<file path="src/rtl/timer_counter_dev.sv">
// Memory-mapped down-counting timer: one-shot or auto-reload, maskable registered irq; reads are combinational.
// Writes land on the next clk edge, no backpressure; define COUNTER_STATUS_EN for the addr 3 status/clear register.
module timer_counter_dev #(
  parameter int CNT_W = 32
) (
  input  logic        clk,
  input  logic        reset,
  input  logic [1:0]  addr,
  input  logic [31:0] din,
  input  logic        we,
  input  logic [3:0]  be,
  output logic [31:0] dout,
  output logic        irq
);

  localparam logic [1:0] ST_IDLE = 2'd0;
  localparam logic [1:0] ST_CNT  = 2'd1;
  localparam logic [1:0] ST_INT  = 2'd2;

  logic [1:0]       state;
  logic             en;
  logic [1:0]       mode;
  logic             im;
  logic [CNT_W-1:0] preset;
  logic [CNT_W-1:0] count;
  logic             irq_pending;

  logic [31:0] preset_ext;
  logic [31:0] count_ext;
  logic [31:0] preset_merged;
  logic        ctrl_wr;
  logic        preset_wr;
  logic        pend_clr;
  logic        reload_mode;

  always_comb begin
    preset_ext = '0;
    preset_ext[CNT_W-1:0] = preset;
    count_ext = '0;
    count_ext[CNT_W-1:0] = count;
    preset_merged = '0;
    for (int i = 0; i < 4; i++) begin
      preset_merged[8*i +: 8] = be[i] ? din[8*i +: 8] : preset_ext[8*i +: 8];
    end
  end

  assign ctrl_wr     = we && (addr == 2'd0) && be[0];
  assign preset_wr   = we && (addr == 2'd1);
  assign reload_mode = (mode == 2'b01);

`ifdef COUNTER_STATUS_EN
  assign pend_clr = we && (addr == 2'd3) && be[0] && din[0];
`else
  // Any CTRL or PRESET access acknowledges a held one-shot interrupt.
  assign pend_clr = we && ((addr == 2'd0) || (addr == 2'd1));
`endif

  always_ff @(posedge clk) begin
    if (reset) begin
      state       <= ST_IDLE;
      en          <= 1'b0;
      mode        <= 2'b00;
      im          <= 1'b0;
      preset      <= '0;
      count       <= '0;
      irq_pending <= 1'b0;
      irq         <= 1'b0;
    end else begin
      irq <= irq_pending & im;

      // A bus write to CTRL overrides the FSM clearing EN at the end of a one-shot.
      if (ctrl_wr) begin
        {im, mode, en} <= din[3:0];
      end else if ((state == ST_INT) && !reload_mode) begin
        en <= 1'b0;
      end

      if (preset_wr) begin
        preset <= preset_merged[CNT_W-1:0];
      end

      // Setting in INT takes priority over any clear in the same cycle.
      if (state == ST_INT) begin
        irq_pending <= 1'b1;
      end else if (pend_clr || reload_mode) begin
        irq_pending <= 1'b0;
      end

      case (state)
        ST_IDLE: begin
          if (en) begin
            count <= preset;
            state <= ST_CNT;
          end
        end
        ST_CNT: begin
          if (!en) begin
            state <= ST_IDLE;
          end else if (count > CNT_W'(1)) begin
            count <= count - CNT_W'(1);
          end else begin
            count <= '0;
            state <= ST_INT;
          end
        end
        ST_INT: begin
          if (reload_mode) begin
            count <= preset;
            state <= ST_CNT;
          end else begin
            state <= ST_IDLE;
          end
        end
        default: state <= ST_IDLE;
      endcase
    end
  end

  always_comb begin
    dout = '0;
    case (addr)
      2'd0: dout = {28'b0, im, mode, en};
      2'd1: dout = preset_ext;
      2'd2: dout = count_ext;
      default: begin
`ifdef COUNTER_STATUS_EN
        dout = {28'b0, state, im, irq_pending};
`else
        dout = '0;
`endif
      end
    endcase
  end

endmodule
</file>
<file path="config.mk">
export PLATFORM = asap7
export DESIGN_NAME = timer_counter_dev
export DESIGN_NICKNAME = d
export VERILOG_FILES = /design/src/rtl/timer_counter_dev.sv
export SDC_FILE = /design/constraint.sdc
export NUM_CORES = 1
export LEC_CHECK = 0
export BUFFER_PORTS_ARGS = -buffer_cell BUFx2_ASAP7_75t_R
export CAP_MARGIN = 10
export CORE_ASPECT_RATIO = 1.75
export CORE_MARGIN = 1
export CORE_UTILIZATION = 50
export CORNER = BC
export DETAILED_ROUTE_END_ITERATION = 8
export PLACE_DENSITY = 0.76
export SYNTH_ARGS = -nofsm -noshare
export SYNTH_HDL_FRONTEND = slang
export SYNTH_SLANG_ARGS = --single-unit
</file>
<file path="constraint.sdc">
# times in ps, capacitances in fF
create_clock -name clk -period 250 [get_ports clk]
set_input_delay 12.5 -clock clk [delete_from_list [all_inputs] [get_ports clk]]
set_output_delay 12.5 -clock clk [all_outputs]
set_load 1 [all_outputs]
</file>
### Word level (Yosys, flattened, before mapping)

Index checks and enable logic that the tools add are counted.

| operators by class | value |
|---|---|
| add/sub/neg operators | 1 |
| $lt $le $gt $ge | 1 |
| equal/unequal tests | 9 |
| muxes and demuxes | 15 |
| bitwise gates (word level) | 1 |
| reduce and logical (&&, ||, !) cells | 19 |

Operators by type and width:

| kind | number |
|---|---|
| 32-bit case mux with 3 select lines | 2 |
| 32-bit 2-to-1 mux | 4 |
| 32-bit by 1-bit > comparator with 1-bit output, second input constant | 1 |
| 32-bit by 1-bit subtractor with 32-bit output, second input constant | 1 |
| 2-bit AND reduction | 5 |
| 2-bit by 1-bit == test with 1-bit output, second input constant | 3 |
| 2-bit 2-to-1 mux | 3 |
| 2-bit inequality test, second input constant | 3 |
| 2-bit case mux with 3 select lines | 1 |
| 1-bit logical AND | 5 |
| 1-bit 2-to-1 mux | 5 |
| 2-bit == test, second input constant | 2 |
| 2-bit zero test | 2 |
| 4-bit AND reduction | 1 |
| 2-bit nonzero test | 2 |
| 3-bit inequality test, second input constant | 1 |
| 3-bit nonzero test | 1 |
| 1-bit logical OR | 2 |
| 1-bit bitwise AND | 1 |
| 1-bit zero test | 1 |

| word-level totals | value |
|---|---|
| register bits | 72 |
| input port bits | 41 |
| output and inout port bits | 33 |
| logic and storage cells | 57 |

### Depth between registers and ports, before layout

Gate-level depths: netlist of the first run.

| logic depth | value |
|---|---|
| depth after elaboration | 6 |
| mapped depth | 8 |
| gate-level depth less buffers | 5 |

### Worst setup path before layout of the first run

No wires, ideal clock.

| path | value |
|---|---|
| kind | register -> register |
| start | register count[1] |
| end | register count[18] |
| library setup time | 15.2 ps |
| data arrival time | 196.7 ps |
| required time | 234.8 ps |
| slack | 38.1 ps |
| stages on the path, launching flop included | 8 |
| path buffers | 2 |
| period minus slack after synthesis | 211.9 ps |
| cells stage by stage | DFFHQNx1 > BUFx6f > AND4x1 > BUFx6f > AND3x4 > AND4x1 > AND5x1 > OA31x2 |

| on the way | value |
|---|---|
| longest elaborated chain between the ends | 4 |
| elaborated cells between the ends (all ways) | 5 |
| those cells by class | 1 x add/sub; 1 x order compare; 3 x mux |

Ends and longest elaborated chain:

| what | RTL line | RTL |
|---|---|---|
| start, declared | 25 | `logic [CNT_W-1:0] count;` |
| start signal, assigned | 92 | `count <= preset;` |
| start signal, assigned | 100 | `count <= count - CNT_W'(1);` |
| start signal, assigned | 108 | `count <= preset;` |
| 32-bit by 1-bit subtractor with 32-bit output or 32-bit by 1-bit > comparator with 1-bit output (tied branches) | 100, 99 |  |
| 32-bit 2-to-1 mux * | 99 | `end else if (count > CNT_W'(1)) begin` |
| 32-bit 2-to-1 mux * | 97 | `if (!en) begin` |
| 32-bit case mux with 3 select lines * | 89 | `case (state)` |

Every way passes the cells marked *; elsewhere a longest branch is shown, timed or not. The select of a mux whose other input is x is not followed.
A chain may end at the register's enable or synchronous reset.

### Worst setup path after layout of the first run

| path | value |
|---|---|
| start | register state[0] |
| end | register count[7] |

| on the way | value |
|---|---|
| longest elaborated chain between the ends | 3 |
| elaborated cells between the ends (all ways) | 9 |
| those cells by class | 5 x eq/ne; 1 x mux; 3 x reduce/logical |

Ends and longest elaborated chain:

| what | RTL line | RTL |
|---|---|---|
| start, declared | 20 | `logic [1:0] state;` |
| start signal, assigned | 60 | `state <= ST_IDLE;` |
| start signal, assigned | 93 | `state <= ST_CNT;` |
| start signal, assigned | 98 | `state <= ST_IDLE;` |
| 2-bit == test, or another cell as far along | 89 |  |
| 2-bit inequality test (no line) or 3-bit nonzero test (tied branches) | -- |  |
| 4-bit AND reduction (no line) | -- |  |

Several ways; a longest one is shown, not always the timed one.

==> results of run 1 <==
## flip-flops by register name (all words and copies together) (netlist names)
| register | cells |
|---|---|
| count | 32 |
| en | 1 |
| im | 1 |
| irq | 1 |
| irq_pending | 1 |
| mode | 2 |
| preset | 32 |
| state | 2 |
## final cells by class
| type | instances | share of cell area |
|---|---|---|
| Tap cell | 114 | 0.0394 |
| Clock inverter | 4 | 0.00345 |
| Timing Repair Buffer | 181 | 0.162 |
| Sequential cell | 72 | 0.249 |
| Clock buffer | 12 | 0.0183 |
| Multi-Input combinational cell | 373 | 0.510 |
| Inverter | 34 | 0.0176 |
## logic make-up (layout without fill, tap and decap cells)
kind of cell	after synthesis	after routing	share of synthesized area
AOI/OAI and AO/OA	196	196	0.349
xor gates and xnor gates	15	15	0.0340
buffers and inverters	94	231	0.0931
and+or+nand+nor	162	162	0.226
DFF	72	72	0.297
## per-stage QoR
step	total power (uW)	std cells	hold slack [ps]	utilization
5_1_grt	1050	790	0.202	0.616
3_5_place_dp	692	702	35.0	0.564
6_report	1030	790	2.07	0.616
4_1_cts	1030	789	0.391	0.615
2_1_floorplan	656	539	23.6	-
3_3_place_gp	690	702	34.9	0.564
## power breakdown
group	internal [uW]	switching, uW
combinational	125	116
sequential	448	14.5
clock	162	167
total	734	298
## routing by layer
| metal | GRT usage | part of all wire | up-vias |
|---|---|---|---|
| M7 | 0 | 0 | - |
| M6 | 0 | 0 | 0 |
| M5 | 0.0525 | 0.062 | 0 |
| M4 | 0.0245 | 0.075 | 100 |
| M3 | 0.263 | 0.57 | 418 |
| M2 | 0.201 | 0.29 | 3240 |
| M1 | - | - | 2294 |
## Yosys cell counts, types with 5 or more instances
master / number / share of area
INVx1: 34 / 0.021
BUFx2: 47 / 0.048
AO31x2: 5 / 0.017
AND5x1: 12 / 0.020
BUFx6f: 9 / 0.019
OA211x2: 48 / 0.079
AND4x1: 23 / 0.033
OA21x2: 22 / 0.032
AO21x1: 27 / 0.033
AO221x1: 16 / 0.033
XNOR2x2: 7 / 0.016
OR3x1: 8 / 0.0099
NAND2x1: 48 / 0.059
AND3x1: 23 / 0.028
AND4x2: 7 / 0.012
OAI21x1: 12 / 0.020
AND2x2: 18 / 0.022
NAND3x1: 5 / 0.011
OAI22x1: 40 / 0.083
DFFHQNx1: 72 / 0.30
XOR2x2: 8 / 0.018
AOI21x1: 8 / 0.013
## path summary, 6_finish.rpt
path | from | cells past startpoint | slack (ps) | end
min | we | 4 | 2 | irq_pending
min reg2reg | irq_pending | 2 | 42 | irq
max reg2reg | state[0] | 6 | 25 | count[7]
max | state[0] | 6 | 25 | count[7]
## critical path, stage by stage (launching register included)
cell,delay [ps]
DFFHQNx1,48
INVx1,28
OR4x1,40
BUFx3,27
AO21x1,29
OA33x2,35
OAI21x1,6
==> results.tsv, run 1 <==
stage	metric	value	unit
clock_network	cts_setup_buffers	0	
detailed_routing	dr_total_vias	6052	
sta	max_freq	4430	MHz
grt	grt_pass1_vias	5841	
layout	seqCellArea	21.0	um2
sta	max_slew_margin	0.657	
sta	hold_viol	0	
yosys	ys_types	40	
layout	syn2layout_area_growth	19.5	%
yosys	syn_nets	580	
sta	layout_min_cycle_time	225	ps
clock_network	h-tree-depth	3	
detailed_routing	routed_wl	1.83	mm
detailed_routing	dr_wl_m4	137	um
clock_network	insertion_delay	49	ps
placement	place_area	77.4	um2
floorplan	initial_core_util	0.515	
floorplan	fp.dieH	17.7	um
sta	final-setup-viol-count	0	
layout	drive_gt1_frac	0.488	
detailed_routing	drt-initial-drc-count	245	
yosys	synthArstFlopShare	0	
grt	gr-total-overflow	0	
clock_network	clock_sinks	72	
yosys	synth_area_per_cell	0.131	um2
outcome	outcome	complete, no violations	
placement	preCtsSetupSlack	26.8	ps
sta	finalSetupTns	0	ps
layout	mostFrequentLayoutCell	BUFx2	
layout	final_cell_mix	BUFx2, DFFHQNx1, NAND2x1, OA211x2, OAI22x1	
sta	clock_skew	3.90	ps
layout	num-fill-cells	732	
clock_network	cts-buffers-inserted	9	
detailed_routing	viasPerCell	7.66	
yosys	seq_area_frac_synth	0.297	
power_and_ir_drop	powerDensity	12200	nW/um2
sta	tightest_slew	110	ps
floorplan	die-width	11.0	um
power_and_ir_drop	p_leak	0.0577	uW
placement	gp_congestion	0.636	
critical_path	critical_path_required	288	ps
critical_path	cp.arrival	264	ps
critical_path	worstSetupStartpointType	register	
floorplan	fp-row-count	57	
job	drv_cap	0	
critical_path	worstPathMaxFanout	15	
floorplan	pin_count	74	
clock_network	root_buffer	BUFx4	
layout	multi_input_area	43.1	um2
detailed_routing	antenna_left	0	
detailed_routing	avgRoutedWirePerCell	2.31	um
clock_network	clk_pin_slew	19	ps
grt	grt_max_degree	33	
floorplan	die_area	195	um2
power_and_ir_drop	ir_drop	4.18	mV
clock_network	ctsHoldBuffers	71	
placement	dp_hpwl	1.34	mm
layout	nets	712	
worst_hold_path	hold_path.class	input pin to register	
detailed_routing	m3_length	1.04	mm
grt	grt_pass1_wl	2.83	mm
yosys	ys_warn_count	1	
layout	antenna-diode-count	0	
sta	report.final.slew_viol_count	0	
clock_network	clockBufferDepth	2	
critical_path	worstSetupPathType	register to register	
sta	rsz0062_at_grt	false	
detailed_routing	first_pass_iters	4	
sta	finalCritPeriodShare	0.902	
detailed_routing	m2_length	534	um
placement	portBuffers	73	
yosys	synthFlopType	DFFHQNx1	
yosys	syn_area	70.7	um2
yosys	syn_inst	539	
floorplan	core_area	137	um2
grt	grt_usage	0.113	
critical_path	end_kind	register	
layout	design_area	84.4	um2
clock_network	ctsResizeCount	0	
sta	finalWorstSetupSlack	24.5	ps
detailed_routing	drc_errors	0	
yosys	ys_ff_latch	72	
clock_network	cts_tree	done	
(Power assumes the default switching activity.)
==> run 2: changes to the inputs <==
--- a/config.mk
+++ b/config.mk
@@ -12,6 +12,7 @@
 export CORE_UTILIZATION = 50
 export CORNER = BC
 export DETAILED_ROUTE_END_ITERATION = 8
+export MAX_ROUTING_LAYER = M5
 export PLACE_DENSITY = 0.76
 export SYNTH_ARGS = -nofsm -noshare
 export SYNTH_HDL_FRONTEND = slang
==> run 2 against run 1 <==
  * Flip-flop and latch count is the same
  * Fmax increased by 1.7%
  * Highest routed layer unchanged
  * Hold slack got worse by 0.42 ps
==> results.tsv, run 2 (same netlist as run 1, synthesis figures left out) <==
stage	metric	value	unit	change
grt	grt_pass1_wl	2.85	mm	+0.53%
grt	gr-total-overflow	0		unchanged
sta	final-setup-viol-count	0		unchanged
floorplan	initial_core_util	0.515		unchanged
floorplan	fp-row-count	57		unchanged
detailed_routing	dr_wl_m4	149	um	+8.8%
detailed_routing	m2_length	518	um	-3.0%
layout	antenna-diode-count	0		unchanged
layout	multi_input_area	43.1	um2	unchanged
sta	clock_skew	3.58	ps	-0.322 ps
layout	syn2layout_area_growth	19.0	%	
sta	rsz0062_at_grt	false		
floorplan	die_area	195	um2	unchanged
layout	final_cell_mix	BUFx2, DFFHQNx1, NAND2x1, OA211x2, OAI22x1		
sta	max_slew_margin	0.668		+0.0113
clock_network	clock_sinks	72		unchanged
critical_path	end_kind	register		
layout	num-fill-cells	738		+0.82%
power_and_ir_drop	powerDensity	11700	nW/um2	-4.0%
clock_network	h-tree-depth	3		unchanged
critical_path	worstSetupPathType	register to register		
detailed_routing	antenna_left	0		unchanged
grt	grt_max_degree	33		unchanged
placement	dp.cells	702		unchanged
critical_path	startpoint	state[0]		
sta	layout_min_cycle_time	222	ps	-3.68 ps
layout	nets	711		-0.14%
critical_path	worstPathMaxFanout	15		unchanged
clock_network	ctsResizeCount	0		unchanged
clock_network	clockBufferDepth	2		unchanged
placement	dp_hpwl	1.34	mm	+0.34%
critical_path	cp.arrival	262	ps	about the same
grt	grt_usage	0.148		+0.0353
floorplan	pin_count	74		unchanged
power_and_ir_drop	ir_drop	3.65	mV	-13%
detailed_routing	dr_total_vias	6091		+0.64%
clock_network	cts-buffers-inserted	9		unchanged
sta	max_freq	4510	MHz	+1.7%
clock_network	cts_setup_buffers	0		unchanged
outcome	outcome	complete, no violations		
detailed_routing	first_pass_iters	4		unchanged
sta	finalCritPeriodShare	0.887		-0.0147
detailed_routing	drt-initial-drc-count	181		-26%
clock_network	cts_tree	done		
worst_hold_path	min_from	be[2]		
layout	stdcell_count	789		-0.13%
floorplan	fp.dieH	17.7	um	unchanged
power_and_ir_drop	p_leak	0.0575	uW	-0.40%
detailed_routing	avgRoutedWirePerCell	2.33	um	+0.62%
sta	whs	1.65	ps	-0.423 ps
clock_network	root_buffer	BUFx4		
layout	seqCellArea	21.0	um2	unchanged
placement	place_area	77.4	um2	about the same
critical_path	worst_r2r_startpoint	state[0]		
sta	finalSetupTns	0	ps	unchanged
sta	finalWorstSetupSlack	28.2	ps	+3.68 ps
layout	design_area	84.1	um2	-0.40%
placement	portBuffers	73		unchanged
layout	drive_gt1_frac	0.487		-0.000758
sta	tightest_slew	106	ps	-3.62 ps
worst_hold_path	hold_path.class	input pin to register		
detailed_routing	viasPerCell	7.72		+0.77%
clock_network	clk_pin_slew	19	ps	about the same
placement	gp_congestion	0.712		+12%
placement	preCtsSetupSlack	26.3	ps	-0.549 ps
clock_network	insertion_delay	49	ps	about the same
layout	reg.largest.list	count x32, preset x32		
floorplan	die-width	11.0	um	unchanged
critical_path	worstSetupStartpointType	register		
detailed_routing	drc_errors	0		unchanged
grt	grt_pass1_vias	5764		-1.3%
detailed_routing	routed_wl	1.84	mm	+0.49%
sta	report.final.slew_viol_count	0		unchanged
detailed_routing	m3_length	1.06	mm	+1.9%
critical_path	critical_path_required	291	ps	+2 ps
floorplan	core_area	137	um2	unchanged
job	drv_cap	0		unchanged
sta	hold_viol	0		unchanged
layout	mostFrequentLayoutCell	BUFx2		
==> run 2: path summary, 6_finish.rpt <==
kind	slack, ps	to	cells after the start
setup / recovery	28	count[28]	6
hold / removal	2	preset[23]	3
setup reg to reg	28	count[28]	6
hold reg to reg	43	irq	2
==> run 2: what timing repair did <==
action | in CTS | in global routing
hold endpoints to repair | 41 | 1
hold buffers | 70 | 1
endpoints found under the setup margin | 0 | 0
==> run 2: per-stage QoR <==
| step | utilization | power, uW |
|---|---|---|
| 4_1_cts | 0.613 | 983 |
| 2_1_floorplan | - | 656 |
| 5_1_grt | 0.613 | 1010 |
| 3_5_place_dp | 0.565 | 692 |
| 6_report | 0.613 | 987 |
| 3_3_place_gp | 0.565 | 690 |
==> run 2: power by group <==
group | internal, uW | switching, uW
combinational | 125 | 115
clock | 115 | 170
sequential | 448 | 14.4
==> run 2: critical path, cell delays in order, from the launching register on <==
cell and delay [ps]:
DFFHQNx1 47, INVx1 28, OR4x1 39, BUFx3 26, AND2x2 31, AO221x1 28
AOI21x1 10
==> run 2: layout make-up <==
type,count,share of cell area
well taps,114,0.0395
flip-flops and latches,72,0.250
inverters,34,0.0177
clock buffers,11,0.0137
clock inverters,5,0.00433
repair buffers,180,0.163
multi-input cells,373,0.512
==> run 2: routing by layer <==
| layer | share of wire | vias up | track usage |
|---|---|---|---|
| M5 | 0.058 | 0 | 0.0470 |
| M1 | - | 2292 | - |
| M6 | 0 | 0 | - |
| M2 | 0.28 | 3222 | 0.200 |
| M3 | 0.58 | 473 | 0.272 |
| M7 | 0 | - | - |
| M4 | 0.081 | 104 | 0.0241 |
==> run 3: changes to the inputs <==
--- a/config.mk
+++ b/config.mk
@@ -5,8 +5,9 @@
 export SDC_FILE = /design/constraint.sdc
 export NUM_CORES = 1
 export LEC_CHECK = 0
+export ABC_AREA = 1
 export BUFFER_PORTS_ARGS = -buffer_cell BUFx2_ASAP7_75t_R
-export CAP_MARGIN = 10
+export CAP_MARGIN = 20
 export CORE_ASPECT_RATIO = 1.75
 export CORE_MARGIN = 1
 export CORE_UTILIZATION = 50
==> run 3 against run 2 <==
  * Sequential share of layout area increased by 0.53 points
  * Register-to-register slack improved by 7 ps
  * Combinational power up 9.6%
  * Synthesized area increased by 0.35%
  * Wire length decreased by 24%
  * Via count fell by 15%
  * Critical path type unchanged
  * Total power rose by 11%
  * Clock power increased by 28%
==> results.tsv, run 3 <==
stage	metric	value	unit	change
layout	syn2layout_area_growth	16.2	%	
critical_path	worstSetupStartpointType	register		
yosys	yosys.area.top_type_share	0.296		-0.00104
yosys	yosys.area.top_type	DFFHQNx1		
sta	layout_min_cycle_time	215	ps	-6.65 ps
grt	grt_pass1_vias	5316		-7.8%
worst_hold_path	hold_path_depth	4		+1
detailed_routing	drc_errors	0		unchanged
grt	grt_max_degree	35		+6.1%
yosys	syn_inst	614		+14%
sta	clock_skew	3.76	ps	+0.178 ps
layout	mostFrequentLayoutCell	INVx1		
placement	dp_hpwl	1.08	mm	-20%
yosys	ys_types	24		-40%
critical_path	critical_path_required	284	ps	-7 ps
sta	finalCritPeriodShare	0.861		-0.0266
clock_network	h-tree-depth	3		unchanged
clock_network	clockBufferDepth	2		unchanged
worst_hold_path	hold_path.class	input pin to register		
floorplan	fp.dieH	17.8	um	+0.15%
detailed_routing	viasPerCell	6.24		-19%
detailed_routing	antenna_left	0		unchanged
detailed_routing	avgRoutedWirePerCell	1.69	um	-28%
floorplan	core_area	140	um2	+2.4%
yosys	synth-adder-area-share	0		unchanged
power_and_ir_drop	p_leak	0.0546	uW	-5.0%
yosys	ys_warn_count	1		unchanged
power_and_ir_drop	totalPowerFinal	1090	uW	+11%
yosys	yosys.area_share.simple	0.252		+0.0253
yosys	syn_area	70.9	um2	+0.35%
yosys	synthFlopType	DFFHQNx1		
placement	gp_congestion	0.639		-10%
clock_network	insertion_delay	48	ps	about the same
sta	max_freq	4650	MHz	+3.1%
sta	finalSetupTns	0	ps	unchanged
floorplan	pin_count	74		unchanged
grt	gr-total-overflow	0		unchanged
layout	drive_gt1_frac	0.322		-0.165
grt	use_m3	0.223		-0.0493
yosys	syn_nets	655		+13%
yosys	yosysMostFrequentCell	INVx1		
placement	dp.cells	777		+11%
clock_network	clk_pin_slew	20	ps	about the same
sta	tightest_slew	101	ps	-5.51 ps
yosys	synth.area.top_cells	DFFHQNx1, NAND2x1, INVx1		
critical_path	end_kind	register		
sta	max_slew_margin	0.685		+0.0172
layout	reg.largest.list	count x32, preset x32		
detailed_routing	routed_wl	1.40	mm	-24%
clock_network	cts_tree	done		
sta	rsz0062_at_grt	false		
critical_path	worstPathMaxFanout	16		+1
grt	grt-busiest-layer	M3		
layout	antenna-diode-count	0		unchanged
floorplan	fp-row-count	58		+1.8%
clock_network	ctsResizeCount	0		unchanged
critical_path	cp.arrival	249	ps	-13 ps
yosys	seq_area_frac_synth	0.296		-0.00104
sta	hold_viol	0		unchanged
floorplan	die_area	195	um2	+0.28%
yosys	synth_compound_area_frac	0.286		-0.0637
critical_path	worstSetupPathType	register to register		
layout	nets	750		+5.5%
detailed_routing	drt-initial-drc-count	81		-55%
layout	final_cell_mix	INVx1, BUFx2, NAND2x1, DFFHQNx1, NOR2x1		
detailed_routing	first_pass_iters	3		-1
yosys	synth_xor_area_frac	0.0520		+0.0180
outcome	outcome	complete, no violations		
yosys	synthArstFlopShare	0		unchanged
floorplan	die-width	11.0	um	+0.14%
clock_network	clock_sinks	72		unchanged
grt	m4_usage	0.0209		-0.00315
yosys	ys_top_cells_by_count	INVx1, NAND2x1, DFFHQNx1, NOR2x1, AOI21x1		
floorplan	initial_core_util	0.505		-0.0102
critical_path	worstRegToRegCells	8		+2
yosys	ys_ff_latch	72		unchanged
clock_network	root_buffer	BUFx4		
clock_network	cts-buffers-inserted	9		unchanged
grt	grt_util_m2	0.161		-0.0394
sta	final-setup-viol-count	0		unchanged
job	drv_cap	0		unchanged
power_and_ir_drop	powerDensity	13300	nW/um2	+13%
placement	portBuffers	73		unchanged
detailed_routing	dr_total_vias	5177		-15%
layout	num-fill-cells	771		+4.5%
sta	report.final.slew_viol_count	0		unchanged
power_and_ir_drop	ir_drop	5.61	mV	+54%
layout	stdcell_count	830		+5.2%
grt	grt_pass1_wl	2.33	mm	-18%
grt	grt_usage	0.118		-0.0303
yosys	synth_comb_area_leader	compound AO/OA/AOI/OAI gates		
yosys	synth_area_per_cell	0.115	um2	-12%
## run 3: changes by cell type in the layout (fill, tap and decap cells not counted), moves of 30 or more
cell / change
INVx1: +81
NAND2x1: +54
NOR2x1: +46
OAI22x1: -40
BUFx2: -34
AO22x1: +31
AOI21x1: +30
## run 3: worst max-delay path, stage by stage (launching register included)
cell	delay, ps
DFFHQNx1	51
NAND2x1	22
NOR2x1	22
NAND3x1	19
NOR2x1	12
AOI21x1	12
BUFx3	33
NAND3x1	13
AOI21x1	11
## run 3: per-stage QoR
stage / hold slack [ps] / instance area [um2] / setup slack, ps / util
2_1_floorplan: 18.1 / 70.9 / 54.4 / -
3_3_place_gp: 30.9 / 77.6 / 36.2 / 0.553
3_5_place_dp: 31.1 / 77.6 / 35.6 / 0.553
4_1_cts: 1.99 / 82.4 / 37.9 / 0.587
5_1_grt: 0.731 / 82.4 / 28.5 / 0.587
6_report: 2.34 / 82.4 / 34.8 / 0.587
## run 3: cells by family (layout without fill, tap and decap cells)
group / after synthesis / after routing
compound gates: 176 / 176
xor+xnor: 23 / 23
buf+inv: 153 / 253
flops: 72 / 72
simple gates: 190 / 190
## run 3: final timing paths
| check | startpoint | to | slack (ps) |
|---|---|---|---|
| setup / recovery | count[16] | count[2] | 35 |
| hold / removal | din[1] | mode[0] | 2 |
| setup reg to reg | count[16] | count[2] | 35 |
| hold reg to reg | im | irq | 45 |
## run 3: per-layer routing
layer  part of all wire  wire, um  up-vias
M1                    -         -     2168
M2                 0.33       461     2768
M3                 0.59       823      185
M4                0.049        69       56
M5                0.032        45        0
M6                    0         0        0
M7                    0         0        -
## run 3: where the power goes
group	leakage [uW]	total (uW)	internal [uW]	switching (uW)
clock network	0.00176	364	200	165
registers	0.0118	464	451	13.1
logic	0.0410	263	119	144
total	0.0546	1090	769	322
## run 3: layout make-up
cell class	instances	area [um2]	area share
Multi-Input combinational cell	389	41.8	0.507
Sequential cell	72	21.0	0.255
Timing Repair Buffer	122	9.07	0.110
Inverter	115	5.03	0.0611
Tap cell	116	3.38	0.0411
Clock buffer	14	1.94	0.0235
Clock inverter	2	0.175	0.00212
## run 3: repair_timing
action                                 in CTS  in global routing
setup endpoints to repair                   0                  0
endpoints found under the hold margin      37                  0
setup buffers                               0                  0
hold buffers                               37                  0
